File: src/rtl/if_id_queue_pkg.sv
// Shared definitions for the IF/ID instruction queue: state encoding,
// default NOP word and the packed entry layout.
package if_id_queue_pkg;

    localparam logic [1:0] ST_EMPTY = 2'd0;
    localparam logic [1:0] ST_ONE   = 2'd1;
    localparam logic [1:0] ST_FULL  = 2'd2;

    localparam logic [31:0] NOP_INSTR_DEFAULT = 32'h0000_0000;

    typedef struct packed {
        logic [31:0] instr;
        logic [31:0] pc;
    } entry_t;

endpackage

File: src/rtl/if_id_entry.sv
// Enabled data register holding one queued instruction word plus its address.
module if_id_entry #(
    parameter int W = 64
) (
    input  logic         clk,
    input  logic         rst_n,
    input  logic         en_i,
    input  logic [W-1:0] d_i,
    output logic [W-1:0] q_o
);

    logic [W-1:0] data_q;

    always_ff @(posedge clk or negedge rst_n) begin
        if (!rst_n) begin
            data_q <= '0;
        end else if (en_i) begin
            data_q <= d_i;
        end
    end

    assign q_o = data_q;

endmodule

File: src/rtl/if_id_queue.sv
// Two-entry in-order skid buffer between fetch and decode.
// Optional performance counters are built when IF_ID_QUEUE_PERF_EN is defined.
module if_id_queue
    import if_id_queue_pkg::*;
#(
    parameter logic [31:0] NOP_INSTR = NOP_INSTR_DEFAULT,
    parameter logic [31:0] RESET_PC  = 32'h0000_3000
) (
    input  logic        clk,
    input  logic        rst_n,
    input  logic        if_valid_i,
    input  logic [31:0] if_instr_i,
    input  logic [31:0] if_pc_i,
    output logic        if_ready_o,
    output logic        id_valid_o,
    output logic [31:0] id_instr_o,
    output logic [31:0] id_pc_o,
    input  logic        id_ready_i,
    input  logic        flush_i
`ifdef IF_ID_QUEUE_PERF_EN
    ,
    output logic [31:0] stall_cnt_o,
    output logic [31:0] flush_cnt_o
`endif
);

    logic [1:0] state_q, state_d;
    logic       push, pop;

    // Entry 0 is the head, entry 1 the skid register.
    logic   [1:0]       ent_en;
    entry_t [1:0]       ent_d;
    logic   [1:0][63:0] ent_q;
    entry_t             head, skid, offered;

    assign offered = '{instr: if_instr_i, pc: if_pc_i};
    assign head    = entry_t'(ent_q[0]);
    assign skid    = entry_t'(ent_q[1]);

    assign if_ready_o = (state_q != ST_FULL);
    assign id_valid_o = (state_q != ST_EMPTY);
    assign push       = if_valid_i & if_ready_o;
    assign pop        = id_valid_o & id_ready_i;

    always_comb begin
        state_d  = state_q;
        ent_en   = 2'b00;
        ent_d[0] = offered;
        ent_d[1] = offered;
        if (flush_i) begin
            state_d = ST_EMPTY;
        end else begin
            case (state_q)
                ST_EMPTY: begin
                    if (push) begin
                        state_d   = ST_ONE;
                        ent_en[0] = 1'b1;
                    end
                end
                ST_ONE: begin
                    if (push && !pop) begin
                        state_d   = ST_FULL;
                        ent_en[1] = 1'b1;
                    end else if (pop && !push) begin
                        state_d = ST_EMPTY;
                    end else if (push && pop) begin
                        ent_en[0] = 1'b1;
                    end
                end
                ST_FULL: begin
                    if (pop) begin
                        state_d   = ST_ONE;
                        ent_en[0] = 1'b1;
                        ent_d[0]  = skid;
                    end
                end
                default: state_d = ST_EMPTY;
            endcase
        end
    end

    always_ff @(posedge clk or negedge rst_n) begin
        if (!rst_n) begin
            state_q <= ST_EMPTY;
        end else begin
            state_q <= state_d;
        end
    end

    for (genvar gi = 0; gi < 2; gi++) begin : g_entry
        if_id_entry #(.W(64)) u_entry (
            .clk   (clk),
            .rst_n (rst_n),
            .en_i  (ent_en[gi]),
            .d_i   (ent_d[gi]),
            .q_o   (ent_q[gi])
        );
    end

    assign id_instr_o = id_valid_o ? head.instr : NOP_INSTR;
    assign id_pc_o    = id_valid_o ? head.pc    : RESET_PC;

`ifdef IF_ID_QUEUE_PERF_EN
    logic [31:0] stall_cnt_q, flush_cnt_q;

    always_ff @(posedge clk or negedge rst_n) begin
        if (!rst_n) begin
            stall_cnt_q <= '0;
            flush_cnt_q <= '0;
        end else begin
            if (if_valid_i && !if_ready_o) stall_cnt_q <= stall_cnt_q + 32'd1;
            if (flush_i)                   flush_cnt_q <= flush_cnt_q + 32'd1;
        end
    end

    assign stall_cnt_o = stall_cnt_q;
    assign flush_cnt_o = flush_cnt_q;
`endif

endmodule

File: config.mk
export PLATFORM = ihp-sg13g2
export DESIGN_NAME = if_id_queue
export DESIGN_NICKNAME = d
export VERILOG_FILES = /design/src/rtl/if_id_queue_pkg.sv /design/src/rtl/if_id_entry.sv /design/src/rtl/if_id_queue.sv
export SDC_FILE = /design/constraint.sdc
export NUM_CORES = 1
export LEC_CHECK = 0
export BUFFER_PORTS_ARGS = -buffer_cell sg13g2_buf_2
export CORE_MARGIN = 20
export CORE_UTILIZATION = 48
export DETAILED_ROUTE_END_ITERATION = 7
export HOLD_SLACK_MARGIN = 0.15
export PLACE_DENSITY = 0.73
export SETUP_SLACK_MARGIN = 0.4
export SLEW_MARGIN = 5
export SYNTH_ARGS = -nofsm -noshare
export SYNTH_HDL_FRONTEND = slang
export SYNTH_HIERARCHICAL = 1
export SYNTH_SLANG_ARGS = --single-unit
File: constraint.sdc
create_clock -name clk -period 1.29 [get_ports clk]
set_input_delay 0 -clock clk [delete_from_list [all_inputs] [get_ports clk]]
set_output_delay 0 -clock clk [all_outputs]
set_load 0.03 [all_outputs]
Yosys cells after proc, flatten, opt, wreduce, memory -nomap -nowiden
Cells that the tools add are included.

Bits in registers: 130. Latch bits: 0. Memory bits (writable): 0. Memory bits (read-only): 0. Input bits: 69. Output and inout port bits: 66. Word-level logic and storage cells: 39. Memories: 0.

Add/sub/neg operators: 0. Multiply operators: 0. Div/mod/pow operators: 0. Order comparisons: 0. Equal/unequal tests: 6. Shifts and indexed selects: 0. Mux-type cells: 20. Bitwise logic cells: 2. Reductions and logical operators: 8.

Operators by type and width (number): $mux W64 (3); $mux W32 (2); $mux W2 (6); $mux W1 (7); $ne A3 B3 Y1 const B (2); $pmux W2 S3 (1); $ne A4 B4 Y1 const B (1); $logic_and A1 B1 Y1 (3); $pmux W1 S3 (1); $reduce_and A3 Y1 (1); $and A1 B1 Y1 (2); $eq A2 B1 Y1 const B (1); $eq A2 B2 Y1 const B (1); $logic_not A1 Y1 (2); $logic_not A2 Y1 (1); $ne A2 B2 Y1 const B (1); $reduce_bool A2 Y1 (1).

Logic depth before layout (Yosys ltp)
Gate-level depths: netlist of run 1.

Depth after elaboration: 8. Mapped depth: 6. Depth with buffers taken out: 4.

Cells and area by module
The synthesis of run 1 kept the hierarchy.

Modules (own cells, without submodules): if_id_entry (instances 2, cells an instance 135, area each 4621.3 sq um, sequential area each 3135.3 sq um); if_id_queue (instances 1, cells an instance 159, area each 2338.8 sq um, sequential area each 98.0 sq um).

Worst setup path after synthesis of run 1
Ideal clock, no wire load.

Path kind: flip-flop to flip-flop. From: reg state_q[1]. To: reg g_entry[0].u_entry.data_q[10]. Setup time: 122 ps. Data arrival time: 942 ps. Data required time: 1168 ps. Setup slack: 226 ps. Cell stages (with the launch flop): 7. Path buffers: 2. Period minus slack after synthesis: 1064 ps. Cell sequence: dfrbpq_1 nand3b_1 o21ai_1 nor2b_1 buf_16 buf_16 mux2_1.

Word-level cells in the longest chain between the ends: 8. Elaborated cells between the ends (all ways): 22. Classes of those cells: 3 x eq/ne; 10 x mux; 2 x bitwise; 7 x reduce/logical.

RTL lines: start, declared (line if_id_queue.sv:27) `logic [1:0] state_q, state_d;`; start signal, assigned (line if_id_queue.sv:86) `state_q <= state_d;`; $ne A2 B2 Y1 or $reduce_bool A2 Y1 (tied branches) (line if_id_queue.sv:40, if_id_queue.sv:41); $and A1 B1 Y1, on equally long branches (line if_id_queue.sv:42, if_id_queue.sv:43); $logic_and A1 B1 Y1 or $logic_not A1 Y1 (tied branches) (line if_id_queue.sv:66, if_id_queue.sv:64); $mux W1 or $logic_and A1 B1 Y1 (tied branches) (line if_id_queue.sv:66, if_id_queue.sv:64); $mux W1 (line if_id_queue.sv:64) `end else if (pop && !push) begin`; $mux W1 (line if_id_queue.sv:61) `if (push && !pop) begin`; $pmux W1 S3 (*) (line if_id_queue.sv:53) `case (state_q)`; $mux W2 (*) (line if_id_queue.sv:50) `if (flush_i) begin`; named net ent_en[0] (line if_id_queue.sv:31) `logic [1:0] ent_en;`; end signal, assigned (line if_id_entry.sv:18) `data_q <= d_i;`; end, declared (line if_id_entry.sv:12) `logic [W-1:0] data_q;`.

The timed path passes the listed nets; every way through them passes the cells marked *. A chain may end at the register's enable or synchronous reset.

==> impl_metrics.env, run 1 <==
export IMPL_fin_tns_setup_ps=0
export IMPL_wirelength_mm=24.1
export IMPL_cts_tree="built"
export IMPL_fin_crit_sh=0.932
export IMPL_ant_nets=0
export IMPL_vias=4350
export IMPL_cap_violations=0
export IMPL_grt_pass1_vias=4995
export IMPL_routedWlPerCell_um=31.9
export IMPL_htreeDepth=5
export IMPL_powerDensity_mw_per_mm2=800
export IMPL_overflow=0
export IMPL_gp_congestion=0.556
export IMPL_pwr_share_comb=0.133
export IMPL_reg2reg_depth=7
export IMPL_port_buffers=134
export IMPL_r2r_end="g_entry[0].u_entry/q_o[24]$_DFFE_PN0P_"
export IMPL_clockBufferDepth=3
export IMPL_synth_seq_area_share=0.550
export IMPL_syn_nets=498
export IMPL_min_path_cells=6
export IMPL_clock_skew_final_ps=9.67
export IMPL_seq_area_mm2=0.00637
export IMPL_violations="fanout limit"
export IMPL_drv_fanout=1
export IMPL_worst_pin_slew_ps=242
export IMPL_syn_to_final_growth_pct=50.4
export IMPL_setup_viol_count_final=0
export IMPL_ctsRootBufferMaster="buf_8"
export IMPL_internal_power_w=0.0115
export IMPL_die_area_mm2=0.0382
export IMPL_firstDrtPassIters=4
export IMPL_crit_type="reg2reg"
export IMPL_die_h_um=195
export IMPL_ir_worst_vdd_mv=17.8
export IMPL_multi_input_area_mm2=0.00426
export IMPL_die_x_um=195
export IMPL_num_antenna_cells=0
export IMPL_drv_slew=0
export IMPL_relSlewSlack=0.903
export IMPL_synthCells=429
export IMPL_core_area_mm2=0.0234
export IMPL_worstHoldEndpoint="g_entry[0].u_entry/q_o[59]$_DFFE_PN0P_"
export IMPL_grt_pass1_wl_mm=36.6
export IMPL_critPathMaxFanout=6
export IMPL_hp_start="flush_i"
export IMPL_ios=135
export IMPL_status="finished, violations left"
export IMPL_fmax_mhz=832
export IMPL_rr_startpoint="state_q[0]$_DFFE_PN0P_"
export IMPL_drc=0
export IMPL_final_common_cell="mux2_1"
export IMPL_path_clk_slew_ps=20
export IMPL_yosysWarnings=5
export IMPL_initial_core_util=0.494
export IMPL_critPathCaptureType="flop"
export IMPL_n_fill_cell=834
export IMPL_tritoncts_num_buffers=49
export IMPL_syn_avg_cell_area_um2=27.0
export IMPL_p_clk_frac=0.370
export IMPL_antenna_found_initial=0
export IMPL_final_min_clock_period_ps=1200
export IMPL_dp_final_hpwl_mm=15.8
export IMPL_setup_worst_path_start="state_q[0]$_DFFE_PN0P_"
export IMPL_hold_ws_ps=184
export IMPL_drtIter0Drc=160
export IMPL_worstPathRequired_ps=1540
export IMPL_clock_latency_ps=370
export IMPL_rsz0062_at_grt="true"
export IMPL_cellLeakagePower_nw=617
export IMPL_numClockSinks=130
export IMPL_hold_violations=0
export IMPL_vias_per_cell=5.76
export IMPL_nWellTaps=0
export IMPL_drive_above_1_share=0.367
export IMPL_grt_max_degree=17
export IMPL_synth_cell_types=15
export IMPL_p_switching_w=0.00246
export IMPL_fp_row_count=40
export IMPL_regToRegSetupSlack_ps=90
export IMPL_p_sw_frac=0.176
export IMPL_hold_path_class="in2reg"
export IMPL_ys_ff_latch=130
export IMPL_critPathLaunchType="flop"
export IMPL_p_seq_frac=0.497
export IMPL_final_net_count=823
export IMPL_layout_common_cells="mux2_1, dfrbpq_1, buf_8"
export IMPL_cp_arrival_ps=1450
export IMPL_grt_use_total=0.0841
export IMPL_syn_area_mm2=0.0116
-- Yosys cell counts --
cell type	count	area share
and2_1	62	0.049
nor2_1	1	0.00063
or2_1	3	0.0023
nand3b_1	2	0.0022
nor2_2	1	0.00094
nor2b_1	2	0.0016
buf_1	7	0.0044
mux2_2	8	0.014
nand2b_1	4	0.0031
dfrbpq_1	130	0.55
mux2_1	185	0.29
buf_8	1	0.0020
a21oi_1	2	0.0016
o21ai_1	1	0.00078
buf_16	20	0.078
-- registers in the layout (all words and copies together) (netlist names) --
| register | count |
|---|---|
| state_q | 2 |
| g_entry.u_entry/q_o | 128 |
-- worst max-delay path: stages, from the launching register on --
cell and delay [ps]:
dfrbpq_2 190, nand3b_1 180, nor2_2 150, buf_8 110, buf_8 80, buf_16 70
mux2_1 160, mux2_1 130
-- cells by family (layout without fill, tap and decap cells) --
logic type             after synthesis  count (layout)  synth area share
multiplexers                       193             193             0.304
AO/OA/AOI/OAI                        3               3           0.00235
AND/OR/NAND/NOR                     75              75            0.0594
flip-flops                         130             130             0.550
buffers and inverters               28             354            0.0848
-- power by group through the flow --
stage / Combinational [W] / Clock, W / Sequential, W
5_1_grt: 0.00197 / 0.00541 / 0.00700
4_1_cts: 0.00173 / 0.00517 / 0.00692
3_5_place_dp: 0.00133 / 0 / 0.00695
3_3_place_gp: 0.00130 / 0 / 0.00692
6_report: 0.00185 / 0.00516 / 0.00693
2_1_floorplan: 0.000981 / 0 / 0.00683
-- how the worst max path moves through the flow --
stage                     slack, ps                                     end  cells past startpoint
after global placement          120  g_entry[0].u_entry/q_o[44]$_DFFE_PN0P_                      6
after floorplan                 260  g_entry[0].u_entry/q_o[61]$_DFFE_PN0P_                      6
after detailed placement         70  g_entry[0].u_entry/q_o[47]$_DFFE_PN0P_                      6
final                            90  g_entry[0].u_entry/q_o[24]$_DFFE_PN0P_                      7
after CTS                       130                              id_pc_o[5]                      5
after global routing             20   g_entry[0].u_entry/q_o[3]$_DFFE_PN0P_                      7
-- metrics by stage --
| step | power (W) | instance area, µm² | setup WS [ps] | util | instances |
|---|---|---|---|---|---|
| 6_report | 0.0139 | 17400 | 88.2 | 0.743 | 755 |
| 5_1_grt | 0.0144 | 17400 | 16.0 | 0.743 | 755 |
| 2_1_floorplan | 0.00781 | 11600 | 257 | - | 429 |
| 3_5_place_dp | 0.00828 | 12500 | 66.2 | 0.533 | 608 |
| 4_1_cts | 0.0138 | 17000 | 130 | 0.724 | 751 |
| 3_3_place_gp | 0.00822 | 12500 | 118 | 0.533 | 608 |
-- repair_timing --
| action | 4_1_cts | 5_1_grt |
|---|---|---|
| setup endpoints to repair | 192 | 194 |
| endpoints found under the hold margin | 150 | 0 |
| gates cloned | 0 | 0 |
| pin swaps | 6 | 5 |
| resized for setup | 192 | 43 |
| setup buffers | 23 | 4 |
| hold buffers | 68 | 0 |
-- area by class of cell --
cell class              count  area share
multi-input cells         271       0.245
clock buffers              50      0.0868
flip-flops and latches    130       0.366
clock inverters             2    0.000625
repair buffers            302       0.302
-- routing by layer --
| metal | vias to the layer above | wire [µm] | global-route usage |
|---|---|---|---|
| Metal1 | 2279 | - | - |
| Metal2 | 2025 | 13800 | 0.220 |
| Metal4 | 0 | 413 | 0.00348 |
| Metal3 | 46 | 9860 | 0.124 |
| Metal5 | - | 0 | 0 |
No activity file was read; power rests on OpenSTA's default activity.
==> run 2, diff against run 1 <==
- CORE_ASPECT_RATIO: default -> 1.75
- PLACE_DENSITY: 0.73 -> 0.69
==> run 2 against run 1 <==
Against the previous run:
- register-to-register slack worse by 50 ps
- largest power group unchanged
- critical endpoint is now g_entry[0].u_entry/q_o[61]$_DFFE_PN0P_
- die area rose by 1.3%
- count of clock-buffer cells in the layout did not move
- largest cell class unchanged
- first-iteration DRC count rose by 32%
- sequential cell count did not move
- critical path depth grew 1
- the run still ends with fanout limit unresolved
==> impl_metrics.env, run 2 (synthesized netlist as in run 1, its figures left out) <==
export IMPL_drive_above_1_share=0.375
export IMPL_worstHoldEndpoint="g_entry[1].u_entry/q_o[57]$_DFFE_PN0P_"
export IMPL_dp_final_hpwl_mm=15.9
export IMPL_rr_startpoint="state_q[0]$_DFFE_PN0P_"
export IMPL_firstDrtPassIters=4
export IMPL_clock_skew_final_ps=11.1
export IMPL_pwr_share_comb=0.135
export IMPL_relSlewSlack=0.892
export IMPL_powerDensity_mw_per_mm2=789
export IMPL_final_common_cell="mux2_1"
export IMPL_gp_congestion=0.555
export IMPL_drtIter0Drc=211
export IMPL_hold_violations=0
export IMPL_grt_pass1_vias=4980
export IMPL_crit_family="buffers and inverters"
export IMPL_hold_path_class="in2reg"
export IMPL_min_path_cells=3
export IMPL_internal_power_w=0.0115
export IMPL_syn_to_final_growth_pct=53.3
export IMPL_tritoncts_num_buffers=49
export IMPL_power_total_w=0.0140
export IMPL_drv_fanout=1
export IMPL_layout_common_cells="mux2_1, dfrbpq_1, buf_8"
export IMPL_antenna_found_initial=0
export IMPL_port_buffers=134
export IMPL_path_buf_inv=4
export IMPL_largest_reg_flops=128
export IMPL_routedWlPerCell_um=32.5
export IMPL_fin_tns_setup_ps=0
export IMPL_wirelength_mm=25.5
export IMPL_critPathMaxFanout=8
export IMPL_fin_crit_sh=0.970
export IMPL_cp_cell_sequence="buf_2 -> nor2b_2 -> o21ai_1 -> nor2b_2 -> buf_8 -> buf_16 -> buf_16 -> mux2_2"
export IMPL_slowest_stage="nor2b_2"
export IMPL_cts_tree="built"
export IMPL_setup_viol_count_final=0
export IMPL_cp_arrival_ps=1500
export IMPL_grt_use_total=0.0848
export IMPL_final_min_clock_period_ps=1250
export IMPL_r2r_end="g_entry[0].u_entry/q_o[61]$_DFFE_PN0P_"
export IMPL_vias=4552
export IMPL_die_area_mm2=0.0386
export IMPL_initial_core_util=0.494
export IMPL_overflow=0
export IMPL_postLayoutCellArea_mm2=0.0178
export IMPL_p_sw_frac=0.179
export IMPL_grt_max_degree=17
export IMPL_num_antenna_cells=0
export IMPL_p_clk_frac=0.370
export IMPL_regToRegSetupSlack_ps=40
export IMPL_hp_start="if_instr_i[25]"
export IMPL_cellLeakagePower_nw=608
export IMPL_crit_type="reg2reg"
export IMPL_ir_worst_vdd_mv=23.6
export IMPL_cap_violations=0
export IMPL_numClockSinks=130
export IMPL_drc=0
export IMPL_critPathCaptureType="flop"
export IMPL_ant_nets=0
export IMPL_worst_pin_slew_ps=270
export IMPL_final_net_count=851
export IMPL_htreeDepth=5
export IMPL_critPathLaunchType="flop"
export IMPL_core_area_mm2=0.0235
export IMPL_clockBufferDepth=3
export IMPL_clock_latency_ps=370
export IMPL_nWellTaps=0
export IMPL_drv_slew=0
export IMPL_p_seq_frac=0.495
export IMPL_ios=135
export IMPL_dpl_cell_area_mm2=0.0126
export IMPL_status="finished, violations left"
export IMPL_reg2reg_depth=8
export IMPL_max_stage_delay_ps=200
export IMPL_p_switching_w=0.00251
export IMPL_violations="fanout limit"
export IMPL_die_x_um=157
export IMPL_worstPathRequired_ps=1540
export IMPL_fp_row_count=53
export IMPL_ctsRootBufferMaster="buf_8"
export IMPL_vias_per_cell=5.81
export IMPL_fmax_mhz=799
export IMPL_path_clk_slew_ps=30
export IMPL_die_h_um=245
export IMPL_rsz0062_at_grt="true"
export IMPL_grt_pass1_wl_mm=36.4
-- run 2: changes by cell type in the layout (fill, tap and decap cells not counted), sizes merged --
cell | before | now
buf | 284 | 310
dlygate4sd3 | 68 | 70
-- run 2: worst reg2reg max path, delay by kind of cell (launching register included) --
kind            cells  stage delay, ps
flops               1             190
mux                 1             170
buf+inv             4             380
compound gates      1             110
simple gates        2             290
-- run 2: layer usage --
layer / global-route usage / routed length [µm] / vias to the layer above
Metal1: - / - / 2337
Metal2: 0.218 / 14500 / 2138
Metal3: 0.128 / 10400 / 75
Metal4: 0.00103 / 503 / 2
Metal5: 0 / 2 / -
-- run 2: area by class of cell --
cell class,instances,area [µm²]
Fill cell,806,5710
Timing Repair Buffer,330,5580
Clock inverter,2,10.9
Clock buffer,50,1510
Multi-Input combinational cell,271,4280
Sequential cell,130,6370
-- run 2: what timing repair did --
action / in CTS / in global routing
cloned: 0 / 0
hold buffers: 69 / 1
hold endpoints to repair: 155 / 1
resized for setup: 186 / 55
setup endpoints to repair: 193 / 196
setup buffers: 40 / 11
pin swaps: 8 / 4
-- run 2: worst max path at each step --
stage                           start                                     end  slack (ps)  cells after the start
3_3_place_gp   state_q[1]$_DFFE_PN0P_  g_entry[1].u_entry/q_o[44]$_DFFE_PN0P_         120                      5
2_1_floorplan  state_q[0]$_DFFE_PN0P_  g_entry[0].u_entry/q_o[61]$_DFFE_PN0P_         260                      6
5_1_grt        state_q[0]$_DFFE_PN0P_  g_entry[0].u_entry/q_o[60]$_DFFE_PN0P_           1                      8
3_5_place_dp   state_q[1]$_DFFE_PN0P_  g_entry[0].u_entry/q_o[40]$_DFFE_PN0P_          70                      6
4_1_cts        state_q[1]$_DFFE_PN0P_                              id_pc_o[2]         110                      5
6_report       state_q[0]$_DFFE_PN0P_  g_entry[0].u_entry/q_o[61]$_DFFE_PN0P_          40                      8
-- run 2: power by group through the flow --
stage	Clock, W	Sequential (W)	Combinational (W)
detailed placement	0	0.00694	0.00135
finish	0.00518	0.00694	0.00189
global route	0.00544	0.00701	0.00200
floorplan	0	0.00683	0.000981
CTS	0.00519	0.00691	0.00174
global placement	0	0.00692	0.00132
-- run 2: stage by stage --
step	utilization	cells	setup slack, ps	hold slack (ps)
after detailed placement	0.539	610	70.8	164
after floorplan	-	429	257	52.7
after global placement	0.538	609	121	160
final	0.756	783	38.4	199
after CTS	0.729	771	110	154
after global routing	0.756	783	1.33	155
==> run 3, diff against run 2 <==
- CELL_PAD_IN_SITES_DETAIL_PLACEMENT: default -> 1
- CELL_PAD_IN_SITES_GLOBAL_PLACEMENT: default -> 1
- CORE_UTILIZATION: 48 -> 47
- PLACE_DENSITY: 0.69 -> 0.79
==> run 3 against run 2 <==
Against the previous run:
- count of clock-buffer cells in the layout grew 1
- critical path depth up 5
- register-to-register slack lost 60 ps
- global-route usage rose by 1.5 points
- non-clock buffer count down 15
- the flow finishes with violations (fanout limit, setup timing)
- sequential share of layout area shrank 1.1 points
- final cell count is 1.8% lower
- fmax is 4.9% lower
- via count grew 11%
- sequential cell count unchanged
- clock power grew 3%
- final area is 3.2% higher
==> impl_metrics.env, run 3 (synthesized netlist as in run 1, its figures left out) <==
export IMPL_metal2Wirelength_mm=20.8
export IMPL_final_common_cell="mux2_1"
export IMPL_grt_pass1_wl_mm=43.2
export IMPL_min_path_cells=3
export IMPL_numClockSinks=130
export IMPL_die_h_um=248
export IMPL_nWellTaps=0
export IMPL_fin_tns_setup_ps=-50.5
export IMPL_critPathMaxFanout=5
export IMPL_ios=135
export IMPL_wl_metal3_mm=12.0
export IMPL_final_core_util=0.760
export IMPL_wirelength_mm=33.6
export IMPL_die_area_mm2=0.0393
export IMPL_largest_reg_flops=128
export IMPL_critPathLaunchType="flop"
export IMPL_grt_use_total=0.0994
export IMPL_dpl_cell_area_mm2=0.0125
export IMPL_ir_worst_vdd_mv=10.5
export IMPL_vias=5036
export IMPL_port_buffers=134
export IMPL_hold_violations=0
export IMPL_wl_metal4_um=825
export IMPL_clock_latency_ps=370
export IMPL_powerDensity_mw_per_mm2=792
export IMPL_cellLeakagePower_nw=551
export IMPL_ctsRootBufferMaster="buf_8"
export IMPL_crit_type="reg2reg"
export IMPL_final_net_count=836
export IMPL_initial_core_util=0.481
export IMPL_path_clk_slew_ps=20
export IMPL_top_layer="Metal4"
export IMPL_layout_common_cells="mux2_1, dfrbpq_1, buf_8"
export IMPL_drv_slew=0
export IMPL_final_min_clock_period_ps=1320
export IMPL_worstHoldEndpoint="g_entry[1].u_entry/q_o[29]$_DFFE_PN0P_"
export IMPL_routedWlPerCell_um=43.7
export IMPL_clock_skew_final_ps=12.4
export IMPL_rsz0062_at_grt="true"
export IMPL_clockBufferDepth=3
export IMPL_vias_per_cell=6.55
export IMPL_num_antenna_cells=0
export IMPL_hp_start="if_pc_i[29]"
export IMPL_postLayoutCellArea_mm2=0.0183
export IMPL_hold_path_class="in2reg"
export IMPL_die_x_um=159
export IMPL_firstDrtPassIters=4
export IMPL_reg2reg_depth=13
export IMPL_drtIter0Drc=268
export IMPL_drive_above_1_share=0.391
export IMPL_grt_pass1_vias=5269
export IMPL_overflow=0
export IMPL_r2r_end="state_q[0]$_DFFE_PN0P_"
export IMPL_rr_startpoint="state_q[1]$_DFFE_PN0P_"
export IMPL_grt_max_degree=17
export IMPL_drv_fanout=1
export IMPL_n_fill_cell=1084
export IMPL_syn_to_final_growth_pct=58.2
export IMPL_ant_nets=0
export IMPL_core_area_mm2=0.0241
export IMPL_setup_viol_count_final=4
export IMPL_worst_pin_slew_ps=288
export IMPL_gp_congestion=0.537
export IMPL_status="finished, violations left"
export IMPL_fmax_mhz=760
export IMPL_antenna_found_initial=0
export IMPL_cts_tree="built"
export IMPL_htreeDepth=5
export IMPL_dp_final_hpwl_mm=17.0
export IMPL_fp_row_count=54
export IMPL_regToRegSetupSlack_ps=-30
export IMPL_drc=0
export IMPL_worstPathRequired_ps=1530
export IMPL_relSlewSlack=0.885
export IMPL_cp_arrival_ps=1550
export IMPL_fin_crit_sh=1.02
export IMPL_fin_ws_ps=-26.4
export IMPL_cap_violations=0
export IMPL_violations="fanout limit, setup timing"
export IMPL_tritoncts_num_buffers=49
export IMPL_critPathCaptureType="flop"
export IMPL_hold_ws_ps=198
run 3: cell types whose count changed in the layout (fill, tap and decap cells not counted), sizes merged:
cell,change
buf,-13
dlygate4sd3,-1
run 3: layout make-up:
type                    count  area (µm²)  area share
clock inverters             2        10.9    0.000594
multi-input cells         271        4290       0.234
repair buffers            315        6130       0.334
flip-flops and latches    130        6370       0.348
clock buffers              51        1520      0.0829
run 3: what timing repair did:
action,4_1_cts,5_1_grt
pin swaps,16,6
setup endpoints to repair,187,195
hold buffers,69,0
setup buffers,31,12
endpoints found under the hold margin,167,0
gates resized for setup,173,138
run 3: worst max-delay path: stages (launching register included):
cell      delay (ps)
dfrbpq_2         210
nand3b_1         120
buf_4            110
buf_1             60
buf_1             80
buf_2             80
buf_1             70
buf_1             80
buf_1             70
buf_1             60
buf_1             60
buf_1             60
buf_1             80
a21oi_2           60
run 3: worst max path at each step:
stage                                start                                     end  depth (start not counted)
finish              state_q[1]$_DFFE_PN0P_                  state_q[0]$_DFFE_PN0P_                         13
global placement    state_q[0]$_DFFE_PN0P_  g_entry[0].u_entry/q_o[60]$_DFFE_PN0P_                          6
floorplan           state_q[0]$_DFFE_PN0P_  g_entry[0].u_entry/q_o[61]$_DFFE_PN0P_                          6
CTS                 state_q[1]$_DFFE_PN0P_   g_entry[0].u_entry/q_o[6]$_DFFE_PN0P_                          6
detailed placement  state_q[0]$_DFFE_PN0P_   g_entry[0].u_entry/q_o[6]$_DFFE_PN0P_                          6
global route        state_q[1]$_DFFE_PN0P_                  state_q[0]$_DFFE_PN0P_                         13
run 3: power by group:
part,internal [W],switching [W]
combinational,0.00137,0.000800
clock,0.00369,0.00164
sequential,0.00660,0.000409
total,0.0117,0.00285
run 3: through the flow:
| stage | cells | power (W) | setup slack, ps |
|---|---|---|---|
| floorplan | 429 | 0.00781 | 257 |
| global placement | 604 | 0.00823 | 95.1 |
| detailed placement | 604 | 0.00831 | 43.9 |
| CTS | 757 | 0.0139 | 125 |
| global route | 769 | 0.0149 | -105 |
| finish | 769 | 0.0145 | -26.4 |
run 3: routing by layer:
metal   vias up  track usage
Metal5        -            0
Metal4        0            0
Metal3      121        0.132
Metal2     2620        0.286
Metal1     2295            -
